$ cat config.mk
export PLATFORM = asap7
export DESIGN_NAME = enokida_trace_dispatcher
export DESIGN_NICKNAME = d
export VERILOG_FILES = /design/src/rtl/enokida_trace_dispatcher_pkg.sv /design/src/rtl/enokida_mark_done_arbiter.sv /design/src/rtl/enokida_trace_dispatcher.sv
export SDC_FILE = /design/constraint.sdc
export NUM_CORES = 1
export LEC_CHECK = 0
export BUFFER_PORTS_ARGS = -buffer_cell BUFx2_ASAP7_75t_R
export CELL_PAD_IN_SITES_DETAIL_PLACEMENT = 0
export CELL_PAD_IN_SITES_GLOBAL_PLACEMENT = 1
export CORE_MARGIN = 1
export CORE_UTILIZATION = 42
export CORNER = BC
export CTS_CLUSTER_DIAMETER = 20
export CTS_CLUSTER_SIZE = 10
export DETAILED_ROUTE_END_ITERATION = 8
export PLACE_DENSITY = 0.84
export SETUP_SLACK_MARGIN = 50.0
export SLEW_MARGIN = 20
export SYNTH_ARGS = -nofsm -noshare
export SYNTH_HDL_FRONTEND = slang
export SYNTH_SLANG_ARGS = --single-unit
$ cat constraint.sdc
# times in ps, capacitances in fF
create_clock -name clk -period 222 [get_ports clk]
set_clock_uncertainty 15 [all_clocks]
set_input_delay 44.4 -clock clk [delete_from_list [all_inputs] [get_ports clk]]
set_output_delay 44.4 -clock clk [all_outputs]
set_load 2 [all_outputs]
$ cat src/rtl/enokida_trace_dispatcher_pkg.sv
// Shared types and constants for the Enokida trace dispatcher slice.
// Widths of the repository entry are fixed here and must match the repository build.
package enokida_trace_dispatcher_pkg;

  localparam int TRACE_ENTRIES = 16;
  localparam int CACHE_BLOCKS  = 8;
  localparam int TRACE_IDX_W   = $clog2(TRACE_ENTRIES);
  localparam int CACHE_BLK_W   = $clog2(CACHE_BLOCKS);
  localparam int REPO_ADDR_W   = 16;
  localparam int REPO_INSTR_W  = 32;

  localparam logic [6:0] STORE_OPCODE = 7'b0100011;

  typedef struct packed {
    logic [REPO_ADDR_W-1:0]  mem_addr;
    logic [REPO_INSTR_W-1:0] instruction;
  } trace_repo_data_entry;

  typedef logic [2:0] dispatcher_state_t;

  localparam dispatcher_state_t S_IDLE       = 3'd0;
  localparam dispatcher_state_t S_REQ        = 3'd1;
  localparam dispatcher_state_t S_CACHE      = 3'd2;
  localparam dispatcher_state_t S_CACHE_WAIT = 3'd3;
  localparam dispatcher_state_t S_MARK       = 3'd4;

  typedef struct packed {
    logic [TRACE_IDX_W-1:0] index;
    logic [CACHE_BLK_W-1:0] block;
    logic [REPO_ADDR_W-1:0] addr;
    logic                   processing_flag;
    logic                   mem_trace_flag;
  } mark_req_t;

  function automatic logic is_store(input logic [6:0] opcode);
    return opcode == STORE_OPCODE;
  endfunction

endpackage

$ cat src/rtl/enokida_mark_done_arbiter.sv
// Two-requester fixed-priority owner of the repository mark-done handshake.
// Requester 0 (core commit) beats requester 1 (dispatcher); fields are frozen at grant.
module enokida_mark_done_arbiter
  import enokida_trace_dispatcher_pkg::*;
(
  input  logic       clk,
  input  logic       rst_n,
  input  logic [1:0] req_i,
  input  mark_req_t  commit_i,
  input  mark_req_t  disp_i,
  input  logic       ack_valid_i,
  output logic       mark_done_o,
  output mark_req_t  fields_o,
  output logic [1:0] grant_o,
  output logic [1:0] ack_o
);

  logic      mark_done_q;
  logic      owner_q;
  mark_req_t fields_q;

  // A grant is only taken from idle, so the cycle after an ack is always a gap.
  always_ff @(posedge clk or negedge rst_n) begin
    if (!rst_n) begin
      mark_done_q <= 1'b0;
      owner_q     <= 1'b0;
      fields_q    <= '0;
    end else if (mark_done_q) begin
      if (ack_valid_i) mark_done_q <= 1'b0;
    end else if (req_i[0]) begin
      mark_done_q <= 1'b1;
      owner_q     <= 1'b0;
      fields_q    <= commit_i;
    end else if (req_i[1]) begin
      mark_done_q <= 1'b1;
      owner_q     <= 1'b1;
      fields_q    <= disp_i;
    end
  end

  assign mark_done_o = mark_done_q;
  assign fields_o    = fields_q;
  assign grant_o     = {mark_done_q & owner_q, mark_done_q & ~owner_q};
  assign ack_o       = grant_o & {2{ack_valid_i}};

endmodule

$ cat src/rtl/enokida_trace_dispatcher.sv
// Replay-phase initiator: fetches trace entries, issues speculative cache accesses,
// and reports dispatcher and core-commit mark-dones plus core index lookups.
module enokida_trace_dispatcher
  import enokida_trace_dispatcher_pkg::*;
#(
  parameter int DATA_ADDR_WIDTH = 16,
  parameter int DATA_DATA_WIDTH = 32
) (
  input  logic                       clk,
  input  logic                       rst_n,
  input  logic                       enable,
  output logic                       trace_req,
  output logic                       cancel,
  input  trace_repo_data_entry       trace_out,
  input  logic [TRACE_IDX_W-1:0]     trace_index_o,
  input  logic                       entry_valid,
  input  logic                       cancelled,
  input  logic                       processing_complete,
  output logic [TRACE_IDX_W-1:0]     index_done,
  output logic [CACHE_BLK_W-1:0]     cache_index,
  output logic                       mark_done,
  output logic                       processing_flag,
  output logic                       mem_trace_flag,
  output logic [DATA_ADDR_WIDTH-1:0] mem_addr,
  input  logic                       mark_done_valid,
  output logic [DATA_ADDR_WIDTH-1:0] addr_in,
  output logic                       get_index,
  input  logic [TRACE_IDX_W-1:0]     index_o,
  input  logic                       index_valid,
  output logic                       cache_req,
  output logic                       cache_we,
  output logic [DATA_ADDR_WIDTH-1:0] cache_addr,
  input  logic                       cache_ack,
  input  logic [CACHE_BLK_W-1:0]     cache_block,
  input  logic                       core_req,
  input  logic                       core_done,
  input  logic [DATA_ADDR_WIDTH-1:0] core_addr,
  input  logic [CACHE_BLK_W-1:0]     core_block,
  input  logic [TRACE_IDX_W-1:0]     core_index,
  input  logic                       core_lookup,
  input  logic [DATA_ADDR_WIDTH-1:0] core_lookup_addr,
  output logic [TRACE_IDX_W-1:0]     core_lookup_index,
  output logic                       core_lookup_valid,
  output logic                       done
);

  dispatcher_state_t state_q, state_d;
  logic done_q, done_d;
  logic trace_req_q, cancel_q, cache_req_q, cache_we_q;
  logic entry_store_q;
  logic [DATA_ADDR_WIDTH-1:0] entry_addr_q, cache_addr_q;
  logic [TRACE_IDX_W-1:0]     entry_index_q;
  logic [CACHE_BLK_W-1:0]     block_q;

  logic                       commit_valid_q;
  logic [DATA_ADDR_WIDTH-1:0] commit_addr_q;
  logic [CACHE_BLK_W-1:0]     commit_block_q;
  logic [TRACE_IDX_W-1:0]     commit_index_q;

  logic                       get_index_q, lookup_valid_q;
  logic [DATA_ADDR_WIDTH-1:0] addr_in_q;
  logic [TRACE_IDX_W-1:0]     lookup_index_q;

  logic [1:0] arb_req, arb_grant, arb_ack;
  mark_req_t  commit_fields, disp_fields, mark_fields;
  logic       unused_instr_bits;

  assign unused_instr_bits = ^trace_out.instruction[DATA_DATA_WIDTH-1:7];

  // A granted dispatcher mark must finish even if enable drops, so MARK waits for its ack.
  always_comb begin
    state_d = state_q;
    done_d  = done_q;
    case (state_q)
      S_IDLE:
        if (enable && !done_q && !core_req) state_d = S_REQ;
      S_REQ:
        if (!enable)                  state_d = S_IDLE;
        else if (entry_valid)         state_d = S_CACHE;
        else if (cancelled)           state_d = S_IDLE;
        else if (processing_complete) begin
          done_d  = 1'b1;
          state_d = S_IDLE;
        end
      S_CACHE:
        state_d = enable ? S_CACHE_WAIT : S_IDLE;
      S_CACHE_WAIT:
        if (!enable)        state_d = S_IDLE;
        else if (cache_ack) state_d = S_MARK;
      S_MARK:
        if (arb_ack[1])                    state_d = S_IDLE;
        else if (!enable && !arb_grant[1]) state_d = S_IDLE;
      default:
        state_d = S_IDLE;
    endcase
  end

  always_ff @(posedge clk or negedge rst_n) begin
    if (!rst_n) begin
      state_q       <= S_IDLE;
      done_q        <= 1'b0;
      trace_req_q   <= 1'b0;
      cancel_q      <= 1'b0;
      cache_req_q   <= 1'b0;
      cache_we_q    <= 1'b0;
      entry_store_q <= 1'b0;
      entry_addr_q  <= '0;
      entry_index_q <= '0;
      cache_addr_q  <= '0;
      block_q       <= '0;
    end else begin
      state_q     <= state_d;
      done_q      <= done_d;
      trace_req_q <= (state_d == S_REQ);
      cancel_q    <= (state_d == S_REQ) && core_req;
      cache_req_q <= (state_d == S_CACHE_WAIT);
      cache_we_q  <= (state_d == S_CACHE_WAIT) && entry_store_q;
      if (state_q == S_REQ && state_d == S_CACHE) begin
        entry_addr_q  <= trace_out.mem_addr;
        entry_index_q <= trace_index_o;
        entry_store_q <= is_store(trace_out.instruction[6:0]);
      end
      if (state_q == S_CACHE) cache_addr_q <= entry_addr_q;
      if (state_q == S_CACHE_WAIT && state_d == S_MARK) block_q <= cache_block;
    end
  end

  always_ff @(posedge clk or negedge rst_n) begin
    if (!rst_n) begin
      commit_valid_q <= 1'b0;
      commit_addr_q  <= '0;
      commit_block_q <= '0;
      commit_index_q <= '0;
    end else if (core_done) begin
      commit_valid_q <= 1'b1;
      commit_addr_q  <= core_addr;
      commit_block_q <= core_block;
      commit_index_q <= core_index;
    end else if (arb_ack[0]) begin
      commit_valid_q <= 1'b0;
    end
  end

  always_ff @(posedge clk or negedge rst_n) begin
    if (!rst_n) begin
      get_index_q    <= 1'b0;
      lookup_valid_q <= 1'b0;
      addr_in_q      <= '0;
      lookup_index_q <= '0;
    end else begin
      lookup_valid_q <= 1'b0;
      if (get_index_q) begin
        if (index_valid) begin
          get_index_q    <= 1'b0;
          lookup_index_q <= index_o;
          lookup_valid_q <= 1'b1;
        end
      end else if (core_lookup) begin
        get_index_q <= 1'b1;
        addr_in_q   <= core_lookup_addr;
      end
    end
  end

  assign commit_fields = {commit_index_q, commit_block_q, commit_addr_q, 2'b00};
  assign disp_fields   = {entry_index_q, block_q, entry_addr_q, 2'b11};
  assign arb_req       = {(state_q == S_MARK) && enable, commit_valid_q};

  enokida_mark_done_arbiter u_arb (
    .clk         (clk),
    .rst_n       (rst_n),
    .req_i       (arb_req),
    .commit_i    (commit_fields),
    .disp_i      (disp_fields),
    .ack_valid_i (mark_done_valid),
    .mark_done_o (mark_done),
    .fields_o    (mark_fields),
    .grant_o     (arb_grant),
    .ack_o       (arb_ack)
  );

  assign index_done        = mark_fields.index;
  assign cache_index       = mark_fields.block;
  assign mem_addr          = mark_fields.addr;
  assign processing_flag   = mark_fields.processing_flag;
  assign mem_trace_flag    = mark_fields.mem_trace_flag;
  assign trace_req         = trace_req_q;
  assign cancel            = cancel_q;
  assign cache_req         = cache_req_q;
  assign cache_we          = cache_we_q;
  assign cache_addr        = cache_addr_q;
  assign addr_in           = addr_in_q;
  assign get_index         = get_index_q;
  assign core_lookup_index = lookup_index_q;
  assign core_lookup_valid = lookup_valid_q;
  assign done              = done_q;

  // The core never completes a second access before its first commit is acknowledged.
  a_commit_overrun : assert property (@(posedge clk) disable iff (!rst_n)
    !(core_done && commit_valid_q && !arb_ack[0]));

endmodule
$ cat asap7_excerpts/config.mk
# From asap7/config.mk (excerpt)
# The design's config.mk overrides what is set with ?=.
export DONT_USE_CELLS          = *x1p*_ASAP7* *xp*_ASAP7*
export DONT_USE_CELLS          += SDF* ICG*
export MIN_ROUTING_LAYER       ?= M2
export MIN_CLK_ROUTING_LAYER   ?= M4
export MAX_ROUTING_LAYER       ?= M7
$ cat asap7_excerpts/tech.lef
# From asap7/lef/asap7_tech_1x_201209.lef (excerpt)
LAYER M1
  TYPE ROUTING ;
  DIRECTION VERTICAL ;
  PITCH 0.036 ;
  WIDTH 0.018 ;
END M1
LAYER M2
  TYPE ROUTING ;
  DIRECTION HORIZONTAL ;
  WIDTH 0.018 ;
  PITCH 0.045 0.036 ;
END M2
LAYER M3
  TYPE ROUTING ;
  DIRECTION VERTICAL ;
  PITCH 0.036 ;
  WIDTH 0.018 ;
END M3
LAYER M4
  TYPE ROUTING ;
  DIRECTION HORIZONTAL ;
  PITCH 0.048 ;
  WIDTH 0.024 ;
END M4
LAYER M5
  TYPE ROUTING ;
  DIRECTION VERTICAL ;
  PITCH 0.048 ;
  WIDTH 0.024 ;
END M5
LAYER M6
  TYPE ROUTING ;
  DIRECTION HORIZONTAL ;
  PITCH 0.064 ;
  WIDTH 0.032 ;
END M6
LAYER M7
  TYPE ROUTING ;
  DIRECTION VERTICAL ;
  PITCH 0.064 ;
  WIDTH 0.032 ;
  TYPE ROUTING ;
  DIRECTION VERTICAL ;
END M7
# From asap7/lef/asap7sc7p5t_28_R_1x_220121a.lef (excerpt)
SITE asap7sc7p5t
  CLASS CORE ;
  SIZE 0.054 BY 0.270 ;
END asap7sc7p5t
$ cat asap7_excerpts/setRC.tcl
# From asap7/setRC.tcl (excerpt)
# Resistance in kohm and capacitance in fF, per um of wire. Final timing uses extracted values instead.
set_layer_rc -layer M2 -resistance 4.62311E-02 -capacitance 1.84542E-01
set_layer_rc -layer M3 -resistance 3.63251E-02 -capacitance 1.53955E-01
set_layer_rc -layer M4 -resistance 2.03083E-02 -capacitance 1.89434E-01
set_layer_rc -layer M5 -resistance 1.93005E-02 -capacitance 1.71593E-01
set_layer_rc -layer M6 -resistance 1.18619E-02 -capacitance 1.76146E-01
set_layer_rc -layer M7 -resistance 1.25311E-02 -capacitance 1.47030E-01
set_wire_rc -signal -resistance 3.23151E-02 -capacitance 1.73323E-01
set_wire_rc -clock -resistance 5.13971E-02 -capacitance 1.44549E-01
$ cat asap7_excerpts/cells.lib
/* An excerpt, not the whole library; the values are those that the flow read. Cells: for some kinds
   of gate, the type with the most total area after synthesis. Some cells of the worst setup path
   after layout are included. Some of that path's arcs have their delay table, with only the index
   points near the path's slews and loads. Of an arc's conditions, only those that set its delay on
   the path are kept. Further tables are examples, with their first few index points only. Units and
   nominal conditions, the same in each file, are given once. Other cells, attributes and tables are
   omitted. */
/* asap7/lib/NLDM/asap7sc7p5t_AO_RVT_FF_nldm_211120.lib.gz */
library (asap7sc7p5t_AO_RVT_FF_nldm_211120) {
  delay_model : table_lookup;
  capacitive_load_unit (1,ff);
  leakage_power_unit : "1pW";
  time_unit : "1ps";
  voltage_unit : "1V";
  input_threshold_pct_fall : 50;
  input_threshold_pct_rise : 50;
  nom_temperature : 0;
  nom_voltage : 0.77;
  output_threshold_pct_fall : 50;
  output_threshold_pct_rise : 50;
  slew_lower_threshold_pct_fall : 10;
  slew_lower_threshold_pct_rise : 10;
  slew_upper_threshold_pct_fall : 90;
  slew_upper_threshold_pct_rise : 90;
  operating_conditions (PVT_0P77V_0C) {
    process : 1;
    temperature : 0;
    voltage : 0.77;
  }
  cell (AO21x1_ASAP7_75t_R) {
    area : 0.08748;
    leakage_power () {
      value : 82.0151;
    }
    pin (Y) {
      direction : output;
      function : "(A1 * A2) + (B)";
    }
    pin (A1) {
      direction : input;
      capacitance : 0.620008;
      rise_capacitance : 0.620008;
      fall_capacitance : 0.611597;
    }
    pin (A2) {
      direction : input;
      capacitance : 0.634173;
      rise_capacitance : 0.634173;
      fall_capacitance : 0.634001;
    }
    pin (B) {
      direction : input;
      capacitance : 0.634463;
      rise_capacitance : 0.626818;
      fall_capacitance : 0.634463;
    }
  }
}
/* asap7/lib/NLDM/asap7sc7p5t_INVBUF_RVT_FF_nldm_220122.lib.gz */
library (asap7sc7p5t_INVBUF_RVT_FF_nldm_211120) {
  lu_table_template (delay_template_7x7_x1) {
    variable_1 : input_net_transition;
    variable_2 : total_output_net_capacitance;
  }
  cell (BUFx6f_ASAP7_75t_R) {
    area : 0.1458;
    pin (Y) {
      direction : output;
      function : "A";
      timing () {
        related_pin : "A";
        timing_sense : positive_unate;
        timing_type : combinational;
        cell_fall (delay_template_7x7_x1) {
          index_1 ("20, 40, 80");
          index_2 ("5.76, 11.52");
          values ( \
            "18.0847, 20.795", \
            "22.59, 25.426", \
            "28.9333, 31.9833" \
          );
        }
      }
    }
    pin (A) {
      direction : input;
      capacitance : 1.33316;
      rise_capacitance : 1.33316;
      fall_capacitance : 1.32962;
    }
  }
  cell (INVx2_ASAP7_75t_R) {
    area : 0.05832;
    pin (Y) {
      direction : output;
      function : "!A";
      timing () {
        related_pin : "A";
        timing_sense : negative_unate;
        timing_type : combinational;
        cell_fall (delay_template_7x7_x1) {
          index_1 ("20, 40, 80");
          index_2 ("1.44, 2.88");
          values ( \
            "7.02784, 9.84565", \
            "8.81972, 12.6278", \
            "10.8972, 15.9492" \
          );
        }
      }
    }
    pin (A) {
      direction : input;
      capacitance : 1.32045;
      rise_capacitance : 1.31949;
      fall_capacitance : 1.32045;
    }
  }
}
/* asap7/lib/NLDM/asap7sc7p5t_OA_RVT_FF_nldm_211120.lib.gz */
library (asap7sc7p5t_OA_RVT_FF_nldm_211120) {
  lu_table_template (delay_template_7x7_x1) {
    variable_1 : input_net_transition;
    variable_2 : total_output_net_capacitance;
  }
  power_lut_template (power_template_7x7_x1) {
    variable_1 : input_transition_time;
    variable_2 : total_output_net_capacitance;
  }
  cell (OA21x2_ASAP7_75t_R) {
    area : 0.10206;
    leakage_power () {
      value : 118.393;
    }
    pin (Y) {
      direction : output;
      function : "(A1 * B) + (A2 * B)";
      timing () {
        related_pin : "B";
        timing_sense : positive_unate;
        timing_type : combinational;
        when : "(A1 * !A2)";
        cell_rise (delay_template_7x7_x1) {
          index_1 ("5, 10, 20, 40");
          index_2 ("1.44, 2.88");
          values ( \
            "16.2206, 18.7715", \
            "17.1387, 19.688", \
            "18.9316, 21.4773", \
            "21.713, 24.3251" \
          );
        }
      }
      internal_power () {
        related_pin : "B";
        when : "(!A1 * A2)";
        rise_power (power_template_7x7_x1) {
          index_1 ("5, 10");
          index_2 ("1.44, 2.88");
          values ( \
            "0.2211, 0.231332", \
            "0.215092, 0.224645" \
          );
        }
      }
    }
    pin (A1) {
      direction : input;
      capacitance : 0.618357;
      rise_capacitance : 0.61012;
      fall_capacitance : 0.618357;
    }
    pin (A2) {
      direction : input;
      capacitance : 0.64849;
      rise_capacitance : 0.64849;
      fall_capacitance : 0.648421;
    }
    pin (B) {
      direction : input;
      capacitance : 0.636321;
      rise_capacitance : 0.636321;
      fall_capacitance : 0.629252;
    }
  }
}
/* asap7/lib/NLDM/asap7sc7p5t_SIMPLE_RVT_FF_nldm_211120.lib.gz */
library (asap7sc7p5t_SIMPLE_RVT_FF_nldm_250407) {
  lu_table_template (delay_template_7x7) {
    variable_1 : input_net_transition;
    variable_2 : total_output_net_capacitance;
  }
  cell (NAND2x1_ASAP7_75t_R) {
    area : 0.08748;
    pin (Y) {
      direction : output;
      function : "(!A) + (!B)";
      timing () {
        related_pin : "B";
        timing_sense : negative_unate;
        timing_type : combinational;
        cell_rise (delay_template_7x7) {
          index_1 ("10, 20");
          index_2 ("0.72, 1.44");
          values ( \
            "7.80387, 9.91639", \
            "10.0462, 12.84" \
          );
        }
      }
    }
    pin (A) {
      direction : input;
      capacitance : 1.07898;
      rise_capacitance : 1.07898;
      fall_capacitance : 1.04531;
    }
    pin (B) {
      direction : input;
      capacitance : 1.08055;
      rise_capacitance : 1.07894;
      fall_capacitance : 1.08055;
    }
  }
  cell (NOR2x1_ASAP7_75t_R) {
    area : 0.08748;
    cell_leakage_power : 45.8729;
    leakage_power () {
      value : 45.8729;
    }
    pin (Y) {
      direction : output;
      function : "(!A * !B)";
    }
    pin (A) {
      direction : input;
      capacitance : 1.08944;
      rise_capacitance : 1.05275;
      fall_capacitance : 1.08944;
    }
    pin (B) {
      direction : input;
      capacitance : 1.10419;
      rise_capacitance : 1.10419;
      fall_capacitance : 1.10223;
    }
  }
  cell (OR5x2_ASAP7_75t_R) {
    area : 0.13122;
    pin (Y) {
      direction : output;
      function : "(A) + (B) + (C) + (D) + (E)";
      timing () {
        related_pin : "D";
        timing_sense : positive_unate;
        timing_type : combinational;
        cell_fall (delay_template_7x7) {
          index_1 ("10, 20");
          index_2 ("1.44, 2.88, 5.76, 11.52");
          values ( \
            "39.2155, 42.8022, 48.5231, 57.7645", \
            "40.8658, 44.4456, 50.171, 59.4132" \
          );
        }
      }
    }
    pin (A) {
      direction : input;
      capacitance : 0.567263;
      rise_capacitance : 0.567263;
      fall_capacitance : 0.565762;
    }
    pin (B) {
      direction : input;
      capacitance : 0.522543;
      rise_capacitance : 0.511176;
      fall_capacitance : 0.522543;
    }
    pin (C) {
      direction : input;
      capacitance : 0.520554;
      rise_capacitance : 0.508496;
      fall_capacitance : 0.520554;
    }
    pin (D) {
      direction : input;
      capacitance : 0.52043;
      rise_capacitance : 0.507623;
      fall_capacitance : 0.52043;
    }
    pin (E) {
      direction : input;
      capacitance : 0.562403;
      rise_capacitance : 0.54886;
      fall_capacitance : 0.562403;
    }
  }
}
/* asap7/lib/NLDM/asap7sc7p5t_SEQ_RVT_FF_nldm_220123.lib */
library (asap7sc7p5t_SEQ_RVT_FF_nldm_220123) {
  lu_table_template (delay_template_7x7) {
    variable_1 : input_net_transition;
    variable_2 : total_output_net_capacitance;
  }
  power_lut_template (passive_power_template_7x1) {
    variable_1 : input_transition_time;
  }
  cell (DFFASRHQNx1_ASAP7_75t_R) {
    area : 0.37908;
    leakage_power () {
      value : 190.671;
    }
    pin (QN) {
      direction : output;
      function : "IQN";
      timing () {
        related_pin : "CLK";
        timing_sense : non_unate;
        timing_type : rising_edge;
        cell_rise (delay_template_7x7) {
          index_1 ("5, 10");
          index_2 ("1.44, 2.88, 5.76");
          values ( \
            "40.4758, 46.3054, 55.9834", \
            "42.001, 47.8334, 57.5094" \
          );
        }
      }
    }
    pin (CLK) {
      direction : input;
      capacitance : 0.503152;
      rise_capacitance : 0.503152;
      fall_capacitance : 0.502958;
      internal_power () {
        when : "(!D * !RESETN * !SETN * !QN)";
        rise_power (passive_power_template_7x1) {
          index_1 ("5, 10");
          values ( \
            "0.3345, 0.32966" \
          );
        }
      }
    }
    pin (D) {
      direction : input;
      capacitance : 0.623429;
      rise_capacitance : 0.623429;
      fall_capacitance : 0.620511;
    }
    pin (RESETN) {
      direction : input;
      capacitance : 0.802909;
      rise_capacitance : 0.802909;
      fall_capacitance : 0.800303;
    }
    pin (SETN) {
      direction : input;
      capacitance : 1.16446;
      rise_capacitance : 1.16211;
      fall_capacitance : 1.16446;
    }
    ff (IQN,IQNN) {
      clear : "!SETN";
      clocked_on : "CLK";
      next_state : "!D";
      preset : "!RESETN";
    }
  }
}
Use of the excerpt's cells after synthesis
{"lib_cell": "DFFASRHQNx1", "n": 119, "area_um2": 45.111}
{"lib_cell": "OA21x2", "n": 53, "area_um2": 5.409}
{"lib_cell": "AO21x1", "n": 56, "area_um2": 4.899}
{"lib_cell": "NOR2x1", "n": 54, "area_um2": 4.724}
{"lib_cell": "NAND2x1", "n": 44, "area_um2": 3.849}
{"lib_cell": "BUFx6f", "n": 3, "area_um2": 0.437}
{"lib_cell": "INVx2", "n": 5, "area_um2": 0.292}
{"lib_cell": "OR5x2", "n": 1, "area_um2": 0.131}
{"lib_cell": "types not in the excerpt (21)", "n": 176, "area_um2": 13.851}
{"lib_cell": "total", "n": 511, "area_um2": 78.703}

Slew, load and delay along the final worst setup path
Extracted parasitics: loads include the wires, and delays are computed at the effective capacitance, not at the whole load.
{"block": "layout_launch", "path_type": "reg2reg", "launch_clock_arrival_ps": 60.1}
{"lib_cell": "DFFASRHQNx1", "arc": "CLK to QN", "edges": "rise to rise", "input_wire_delay_ps": 0.0, "input_transition_ps": 10.0, "fanout": 4, "load_fF": 4.02, "arc_delay_ps": 51.5}
{"lib_cell": "INVx2", "arc": "A to Y", "edges": "rise to fall", "input_wire_delay_ps": 0.4, "input_transition_ps": 35.0, "fanout": 2, "load_fF": 2.54, "arc_delay_ps": 10.9}
{"lib_cell": "OR5x2", "arc": "D to Y", "edges": "fall to fall", "input_wire_delay_ps": 0.2, "input_transition_ps": 14.2, "fanout": 3, "load_fF": 3.79, "arc_delay_ps": 45.2}
{"lib_cell": "BUFx6f", "arc": "A to Y", "edges": "fall to fall", "input_wire_delay_ps": 0.2, "input_transition_ps": 20.9, "fanout": 3, "load_fF": 6.21, "arc_delay_ps": 18.3}
{"lib_cell": "BUFx12f", "arc": "A to Y", "edges": "fall to fall", "input_wire_delay_ps": 0.8, "input_transition_ps": 9.6, "fanout": 5, "load_fF": 10.26, "arc_delay_ps": 14.3}
{"lib_cell": "NAND2x1", "arc": "B to Y", "edges": "fall to rise", "input_wire_delay_ps": 1.8, "input_transition_ps": 11.1, "fanout": 1, "load_fF": 0.69, "arc_delay_ps": 8.0}
{"lib_cell": "OA21x2", "arc": "B to Y", "edges": "rise to rise", "input_wire_delay_ps": 0.1, "input_transition_ps": 15.7, "fanout": 1, "load_fF": 0.76, "arc_delay_ps": 17.0}
{"block": "layout_path_end", "arrival_time_ps": 228.6, "t_required_ps": 252.9, "path_slack_ps": 24.2}

==> flow_summary.json <==
{
  "path_max_fanout": 5,
  "rsz0062_at_grt": "true",
  "start_util_pct": 42.7,
  "worstSetupStartpointType": "register",
  "coreArea_um2": 184,
  "required_ps": 253,
  "drive_above_1_share_pct": 50.2,
  "diodes": 0,
  "grt_max_degree": 39,
  "yosysMostFrequentCell": "DFFASRHQNx1",
  "slew_headroom_pct": 76.3,
  "cts_tree": "built",
  "synth_area_um2": 78.7,
  "hold_start": "core_addr[3]",
  "cts_buffers": 17,
  "drtIter0Drc": 146,
  "seq_area_um2": 45.1,
  "ys_types": 29,
  "worstHoldEndpoint": "commit_addr_q[3]",
  "num_vias": 6654,
  "dpl_worst_slack_ps": 23.0,
  "synth_top_area_share_pct": 57.3,
  "worst_slew_pin_slew_ps": 76.0,
  "clock-sinks": 119,
  "synth_commonest_cells": "119 x DFFASRHQNx1, 86 x INVx1, 56 x AO21x1",
  "fill_cells": 875,
  "crit_path_end_kind": "register",
  "final_util_pct": 66.5,
  "min_period_over_period_pct": 89.1,
  "reg2reg_slack_ps": 24,
  "worst-r2r-cell-count": 6,
  "power_density_mw_per_mm2": 26100,
  "grt_overflow": 0,
  "vias_per_cell": 5.94,
  "p_leak_nw": 65.7,
  "dp_hpwl_um": 1260,
  "die_h_um": 15.7,
  "maxClockFrequency_ghz": 5.06,
  "multi_input_area_um2": 27.1,
  "detail-route-antenna-nets": 0,
  "clk_pin_slew_ps": 12,
  "fin_area_um2": 123,
  "r2r-start": "state_q[1]",
  "synth_area_leader_cell": "DFFASRHQNx1",
  "finalHoldViolations": 0,
  "avgRoutedWirePerCell_um": 1.81,
  "grt_pass1_vias": 6562,
  "cp_data_arrival_time_ps": 229,
  "ys_seq_area_share_pct": 57.3,
  "setup_ws_ps": 24.2,
  "totalWireLength_um": 2020,
  "area_delta_synth_final_pct": 55.9,
  "path_class": "register to register",
  "die_w_um": 15.7,
  "place_area_um2": 96.5,
  "grtUsageTotal_pct": 9.89,
  "grt_pass1_wl_um": 3110,
  "place_congestion": 0.565,
  "io_pins": 179,
  "min_path_cells": 4,
  "htreeDepth": 4,
  "io_buffers": 153,
  "maxCapViolCount": 0,
  "drc": 0,
  "ys.flop_type": "DFFASRHQNx1",
  "setup_viol": 0,
  "cts_buffer_depth": 2,
  "rr_endpoint": "entry_addr_q[15]",
  "async_reset_ff_share_pct": 100,
  "syn_avg_cell_area_um2": 0.154,
  "synth.area.top_cells": "DFFASRHQNx1 57%, OA21x2 6.9%, AO21x1 6.2%, NOR2x1 6.0%, NAND2x1 4.9%",
  "fin_crit_ps": 198,
  "clkLatencyLatePin_ps": 61,
  "ir_worst_vdd_mv": 9.81,
  "yosysWarnings": 1,
  "cts_root_buffer": "BUFx4",
  "whs_ps": 3.33,
  "status": "finished, final reports clean",
  "dr.pass1.iters": 4,
  "rows": 50,
  "tns_ps": 0,
  "nets": 1117,
  "hold_class": "primary input to register",
  "ys_seq_elements": 119,
  "die_area_um2": 246,
  "netlist_instances": 511,
  "slew_violations": 0
}
==> kinds of logic after synthesis <==
family / count (synthesis) / synth area share (%)
AO/OA/AOI/OAI: 140 / 18.7
buffers and inverters: 124 / 9.17
flip-flops: 119 / 57.3
other: 1 / 0.0556
AND/OR/NAND/NOR: 127 / 14.8
==> worst max-delay path by stage <==
stage                                    start              endpoint  slack [ps]  depth (start not counted)
final                               state_q[1]      entry_addr_q[15]          24                          6
after global routing      core_lookup_index[2]  core_lookup_index[2]          21                          2
after CTS                        u_arb.owner_q       processing_flag          27                          2
after detailed placement            state_q[1]      entry_addr_q[15]          23                          5
after global placement              state_q[1]       entry_addr_q[8]          24                          5
after floorplan                     state_q[1]       entry_addr_q[2]          33                          6
==> flip-flops by register name, summed over array words and instances (netlist names), 3 cells and up <==
| name | count |
|---|---|
| block_q | 3 |
| u_arb.fields_o | 23 |
| state_q | 3 |
| commit_index_q | 4 |
| core_lookup_index | 4 |
| entry_index_q | 4 |
| commit_addr_q | 16 |
| cache_addr | 16 |
| addr_in | 16 |
| commit_block_q | 3 |
| entry_addr_q | 16 |
==> final cells by class <==
type,count,share of cell area [%]
Clock buffer,23,3.66
Clock inverter,9,0.606
Inverter,91,3.34
Multi-Input combinational cell,267,22.1
Sequential cell,119,36.8
Tap cell,100,2.38
Tie cell,119,4.24
Timing Repair Buffer,392,26.9
==> through the flow <==
step | total power (W) | cells
final | 0.00321 | 1120
after global routing | 0.00330 | 1120
after CTS | 0.00315 | 1104
after detailed placement | 0.00196 | 864
after global placement | 0.00195 | 864
after floorplan | 0.00171 | 629
==> cells in the final DEF (no fill, tap or decap), types with 3 or more instances in the layout <==
cell type      n
BUFx2        231
BUFx3        137
DFFASRHQNx1  119
TIEHIx1      119
INVx1         84
AO21x1        56
NOR2x1        54
OA21x2        53
NAND2x1       35
BUFx6f        18
BUFx10        17
OAI22x1       13
AND5x1        12
AO22x2        10
NAND2x2        9
INVx2          6
INVx3          6
BUFx12f        5
OR5x2          3
AND3x1         3
AO22x1         3
BUFx12         3
==> power breakdown <==
| part | leakage (nW) | total [W] | internal (W) | switching [W] |
|---|---|---|---|---|
| combinational | 47.0 | 0.00111 | 0.000646 | 0.000467 |
| clock | 4.78 | 0.000938 | 0.000583 | 0.000354 |
| sequential | 14.0 | 0.00115 | 0.00100 | 0.000154 |
==> critical path, stage by stage (launching register included) <==
cell	delay [ps]
DFFASRHQNx1	52
INVx2	11
OR5x2	45
BUFx6f	18
BUFx12f	14
NAND2x1	8
OA21x2	17
==> repair_timing <==
| item | CTS | global route |
|---|---|---|
| gates cloned | 7 | 0 |
| endpoints found under the hold margin | 93 | 0 |
| hold buffers | 147 | 0 |
| resized for setup | 112 | 16 |
| setup endpoints to repair | 136 | 151 |
| pin swaps | 4 | 3 |
| setup buffers | 54 | 16 |
==> per-layer routing <==
layer	global-route usage, %	vias to the layer above	wire, um
M1	-	2522	-
M5	3.45	0	88
M4	2.89	95	204
M2	20.2	3576	659
M6	0	0	0
M7	0	-	0
M3	21.6	461	1070
Note: power is estimated with default switching activity, not from simulation.
